### src/rtl/fir_mac_engine.sv
// Sequential 64-tap FIR engine: one multiply-accumulate per clock against an external coefficient ROM.
// Optional FIR_ROUND_EN macro selects round-half-up before the output shift (default: floor).
module fir_mac_engine #(
  parameter int WIDTH     = 16,
  parameter int TAPS      = 64,
  parameter int ADR_W     = 6,
  parameter int ACC_W     = 40,
  parameter int OUT_SHIFT = 15
) (
  input  logic             clk,
  input  logic             rst,
  input  logic             in_valid,
  output logic             in_ready,
  input  logic [WIDTH-1:0] in_data,
  output logic [ADR_W-1:0] coef_adr,
  input  logic [WIDTH-1:0] coef_in,
  output logic             out_valid,
  input  logic             out_ready,
  output logic [WIDTH-1:0] out_data
);

  // Handshakes: a transfer happens on a rising edge where valid and ready are both high;
  // a valid source holds its data stable until that edge, and ready never depends on valid.

  typedef enum logic [1:0] {S_IDLE, S_MAC, S_OUT} state_t;

  localparam logic signed [ACC_W:0] SAT_MAX = {{(ACC_W+2-WIDTH){1'b0}}, {(WIDTH-1){1'b1}}};
  localparam logic signed [ACC_W:0] SAT_MIN = {{(ACC_W+2-WIDTH){1'b1}}, {(WIDTH-1){1'b0}}};
`ifdef FIR_ROUND_EN
  localparam logic signed [ACC_W:0] ROUND_BIAS =
    {{(ACC_W+1-OUT_SHIFT){1'b0}}, 1'b1, {(OUT_SHIFT-1){1'b0}}};
`else
  localparam logic signed [ACC_W:0] ROUND_BIAS = '0;
`endif

  state_t                   state_q, state_d;
  logic [ADR_W-1:0]         wptr_q, wptr_d;
  logic [ADR_W-1:0]         k_q, k_d;
  logic signed [ACC_W-1:0]  acc_q, acc_d;
  logic [WIDTH-1:0]         buf_q [TAPS];
  logic [WIDTH-1:0]         buf_d [TAPS];
  logic                     in_ready_q, in_ready_d;
  logic                     out_valid_q, out_valid_d;
  logic [WIDTH-1:0]         out_data_q, out_data_d;

  logic [ADR_W-1:0]         rd_idx;
  logic signed [2*WIDTH-1:0] prod;
  logic signed [ACC_W-1:0]  acc_sum;
  logic signed [ACC_W:0]    rnd_acc;
  logic signed [ACC_W:0]    shifted;
  logic [WIDTH-1:0]         sat_out;

  // Newest sample sits at wptr; tap k reads k samples back, wrapping modulo TAPS.
  assign rd_idx  = wptr_q - k_q;
  assign prod    = $signed(coef_in) * $signed(buf_q[rd_idx]);
  assign acc_sum = acc_q + {{(ACC_W-2*WIDTH){prod[2*WIDTH-1]}}, prod};
  assign rnd_acc = {acc_sum[ACC_W-1], acc_sum} + ROUND_BIAS;
  assign shifted = rnd_acc >>> OUT_SHIFT;

  always_comb begin
    sat_out = shifted[WIDTH-1:0];
    if (shifted > SAT_MAX) begin
      sat_out = SAT_MAX[WIDTH-1:0];
    end else if (shifted < SAT_MIN) begin
      sat_out = SAT_MIN[WIDTH-1:0];
    end
  end

  always_comb begin
    state_d    = state_q;
    wptr_d     = wptr_q;
    k_d        = k_q;
    acc_d      = acc_q;
    buf_d      = buf_q;
    out_data_d = out_data_q;
    case (state_q)
      S_IDLE: begin
        if (in_valid && in_ready_q) begin
          buf_d[wptr_q] = in_data;
          acc_d         = '0;
          k_d           = '0;
          state_d       = S_MAC;
        end
      end
      S_MAC: begin
        acc_d = acc_sum;
        if (k_q == ADR_W'(TAPS-1)) begin
          wptr_d     = wptr_q + ADR_W'(1);
          k_d        = '0;
          out_data_d = sat_out;
          state_d    = S_OUT;
        end else begin
          k_d = k_q + ADR_W'(1);
        end
      end
      S_OUT: begin
        if (out_ready) begin
          state_d = S_IDLE;
        end
      end
      default: state_d = S_IDLE;
    endcase
    // k is parked at zero outside MAC, so it doubles as the ROM address.
    in_ready_d  = (state_d == S_IDLE);
    out_valid_d = (state_d == S_OUT);
  end

  always_ff @(posedge clk) begin
    if (!rst) begin
      state_q     <= S_IDLE;
      wptr_q      <= '0;
      k_q         <= '0;
      acc_q       <= '0;
      in_ready_q  <= 1'b0;
      out_valid_q <= 1'b0;
      out_data_q  <= '0;
      for (int i = 0; i < TAPS; i++) begin
        buf_q[i] <= '0;
      end
    end else begin
      state_q     <= state_d;
      wptr_q      <= wptr_d;
      k_q         <= k_d;
      acc_q       <= acc_d;
      in_ready_q  <= in_ready_d;
      out_valid_q <= out_valid_d;
      out_data_q  <= out_data_d;
      buf_q       <= buf_d;
    end
  end

  assign in_ready  = in_ready_q;
  assign out_valid = out_valid_q;
  assign out_data  = out_data_q;
  assign coef_adr  = k_q;

endmodule

### config.mk
export PLATFORM = asap7
export DESIGN_NAME = fir_mac_engine
export DESIGN_NICKNAME = d
export VERILOG_FILES = /design/src/rtl/fir_mac_engine.sv
export SDC_FILE = /design/constraint.sdc
export NUM_CORES = 2
export LEC_CHECK = 0
export BUFFER_PORTS_ARGS = -buffer_cell BUFx4_ASAP7_75t_R
export CORE_MARGIN = 1.5
export CORE_UTILIZATION = 64
export CORNER = BC
export DETAILED_ROUTE_END_ITERATION = 10
export PLACE_DENSITY_LB_ADDON = 0.12
export SETUP_SLACK_MARGIN = 15.0
export SYNTH_ARGS = -nofsm -noshare
export SYNTH_HDL_FRONTEND = slang
export SYNTH_SLANG_ARGS = --single-unit
### constraint.sdc
# times in ps, capacitances in fF
create_clock -name clk -period 1750 [get_ports clk]
set_input_delay 437.5 -clock clk [delete_from_list [all_inputs] [get_ports clk]]
set_output_delay 437.5 -clock clk [all_outputs]
set_load 2 [all_outputs]
==> flow_summary.toml <==
[outcome]
outcome = "finished, violations left"
violations = "slew limit"

[cells_and_area]
num-fill-cells = 7887
drive_above_1_share_pct = 37.6
final_common_cell = "OA211x2"
regArea_um2 = 319
layout_common_cells = "OA211x2 (1394), NAND2x1 (1221), DFFHQNx1 (1095)"
syn_to_final_growth_pct = -0.778
antenna_cells = 0
utilization_pct = 64.2
multi_input_area_um2 = 567
layout.nets = 7514

[worst_setup_path]
crit_family = "simple AND/OR/NAND/NOR gates"
cp.required_ps = 1835
crit_top_cell = "FAx1"
r2r-end = "out_data[1]$_SDFFE_PN0P_"
cp.depth = 44
slowest_delay_ps = 85
ff2ff_path_depth = 44
crit_buf_inv = 5
arrival_ps = 1617
timing_worst_setup_path_type = "reg -> reg"
rr_startpoint = "wptr_q[0]$_SDFFE_PN0P_"
crit_fanout = 143
end_kind = "flop"
start_kind = "flop"
crit_slowest_cell = "OA211x2"
reg2reg_slack_ps = 218

[cts]
clock-root-buffer = "BUFx8"
cts_buffers = 56
cts_tree = "done"
htreeDepth = 2
postCtsSetupBuffers = 0
postCtsHoldBufs = 0
cts_buffer_depth = 3
cts.repair.resized = 0
clkTransAtPathRegs_ps = 14
numClockSinks = 1095
insertion_delay_ps = 92

[floorplanning]
start_util_pct = 64.7
num_io_pins = 60
die_h_um = 42.0
core_area_um2 = 1500
die_w_um = 42.0
rows = 143
dieArea_um2 = 1760

[synth]
synth_xor_area_share_pct = 3.45
ys.flop_type = "DFFHQNx1"
postSynthCellCount = 7848
synthSimpleGateAreaFrac_pct = 24.8
synth_area_per_cell_um2 = 0.124
synth-seq-cells = 1095
synth_nets = 8121
synth_cell_type_count = 48
synth_largest_area_cell = "DFFHQNx1"
synth_area_leaders = "DFFHQNx1 (33%), OA211x2 (17%), NAND2x1 (11%), AND2x2 (5.7%), BUFx2 (5.6%)"
async_flop_share_pct = 0
seq_area_frac_synth_pct = 32.8
synth_area_um2 = 973
synth_compound_area_share_pct = 24.2
ys_warn_count = 1
synth_comb_area_leader = "simple AND/OR/NAND/NOR gates"
yosysTopAreaCellShare_pct = 32.8
synthAdderAreaFrac_pct = 5.79

[timing]
drv_slew = 37
setup_viol = 0
fin_setup_tns_ps = 0
min_period_over_period_pct = 87.5
hold_ws_ps = 48.4
rsz0062_at_grt = "false"
slew_headroom_pct = -4.06
clock.fmax_mhz = 653
hold_violations = 0
fin_skew_ps = 16.5
worstMarginPinSlew_ps = 333
period_needed_ps = 1532

[routing]
wl_m4_mm = 3.05
ant_nets = 0
vias_per_cell = 9.19
vias = 70200
finalWirelength_mm = 23.4
wl_m3_mm = 11.7
drt-pass1-iter-count = 6
drt-m2-wl_mm = 8.07
drtIter0Drc = 2159
avgRoutedWirePerCell_um = 3.06
post-route-drc-count = 0

[hold_path]
worstHoldStart = "acc_q[8]$_SDFFE_PN0P_"
min_to = "acc_q[8]$_SDFFE_PN0P_"
hold_path.class = "reg -> reg"
worstHoldPathCells = 2

[placed_design]
numPortBuffers = 59
hpwl_mm = 13.9
place_congestion = 0.599

[job]
maxCapViolCount = 0

[global_routing]
grt_max_degree = 286
grt-ovfl-total = 0
first_global_vias = 61400
grt_pass1_wl_mm = 34.8
track_usage_pct = 15.3
-- cell type report --
type	instances	share of cell area, %
Tap cell	358	1.08
Inverter	660	3.00
Clock inverter	13	0.248
Multi-Input combinational cell	5315	58.8
Timing Repair Buffer	113	1.30
Sequential cell	1095	33.1
Clock buffer	91	2.54
-- cell usage after synthesis, drive strengths merged, types with 7 or more instances --
cell type / count
OA31: 7
MAJ: 61
OR3: 309
AND5: 10
DFFHQN: 1095
BUF: 778
OAI22: 7
OR2: 72
OR4: 77
OR5: 11
AOI21: 30
OA211: 1394
AND4: 38
AO32: 32
AOI211: 23
NAND2: 1223
INV: 660
AND2: 631
NAND3: 8
AO211: 15
NOR2: 58
XOR2: 78
OA21: 112
AND3: 268
NOR3: 11
FA: 237
XNOR2: 131
AO21: 402
OAI21: 43
-- through the flow --
stage / instances / cell area, um2 / worst slack [ps]
3_5_place_dp: 7538 / 938 / 288
2_1_floorplan: 7848 / 973 / 366
3_3_place_gp: 7537 / 937 / 302
6_report: 7645 / 965 / 218
4_1_cts: 7642 / 965 / 312
5_1_grt: 7645 / 965 / 200
-- state kept, by name, indices dropped and copies added (netlist names) --
register  flops
state_q       2
out_data     16
coef_adr      6
in_ready      1
buf_q      1024
wptr_q        6
acc_q        40
-- cells by family (layout without fill, tap and decap cells) --
kind of cell    after synthesis  after routing
simple gates               2716           2716
buf+inv                    1438            877
compound gates             2092           2092
xor+xnor                    209            209
flops                      1095           1095
fa+ha+maj                   298            298
-- worst register-to-register path: cells and delay by family (launching register included) --
family,cells,stage delay [ps]
AND/OR/NAND/NOR,15,412
AO/OA/AOI/OAI,13,438
XOR/XNOR,2,64
buffers and inverters,5,169
adder cells (fa/ha/maj),9,369
flip-flops,1,80
-- routing by layer --
metal	vias up	global-route usage, %	share of wire (%)
M3	5453	32.4	50
M4	291	2.80	13
M7	-	0	0
M1	25100	-	-
M5	4	2.37	2.3
M6	0	0	0.017
M2	39400	36.7	35
-- how the worst max path moves through the flow --
stage	from	endpoint	slack, ps
2_1_floorplan	wptr_q[0]$_SDFFE_PN0P_	out_data[14]$_SDFFE_PN0P_	366
3_3_place_gp	wptr_q[0]$_SDFFE_PN0P_	out_data[6]$_SDFFE_PN0P_	302
3_5_place_dp	coef_in[3]	out_data[6]$_SDFFE_PN0P_	288
4_1_cts	wptr_q[0]$_SDFFE_PN0P_	out_data[6]$_SDFFE_PN0P_	312
5_1_grt	wptr_q[0]$_SDFFE_PN0P_	out_data[1]$_SDFFE_PN0P_	200
6_report	wptr_q[0]$_SDFFE_PN0P_	out_data[1]$_SDFFE_PN0P_	218
Power is left out: the tool's default activity adds up to more than one toggle a clock period on the data nets, which glitch-free logic cannot reach.
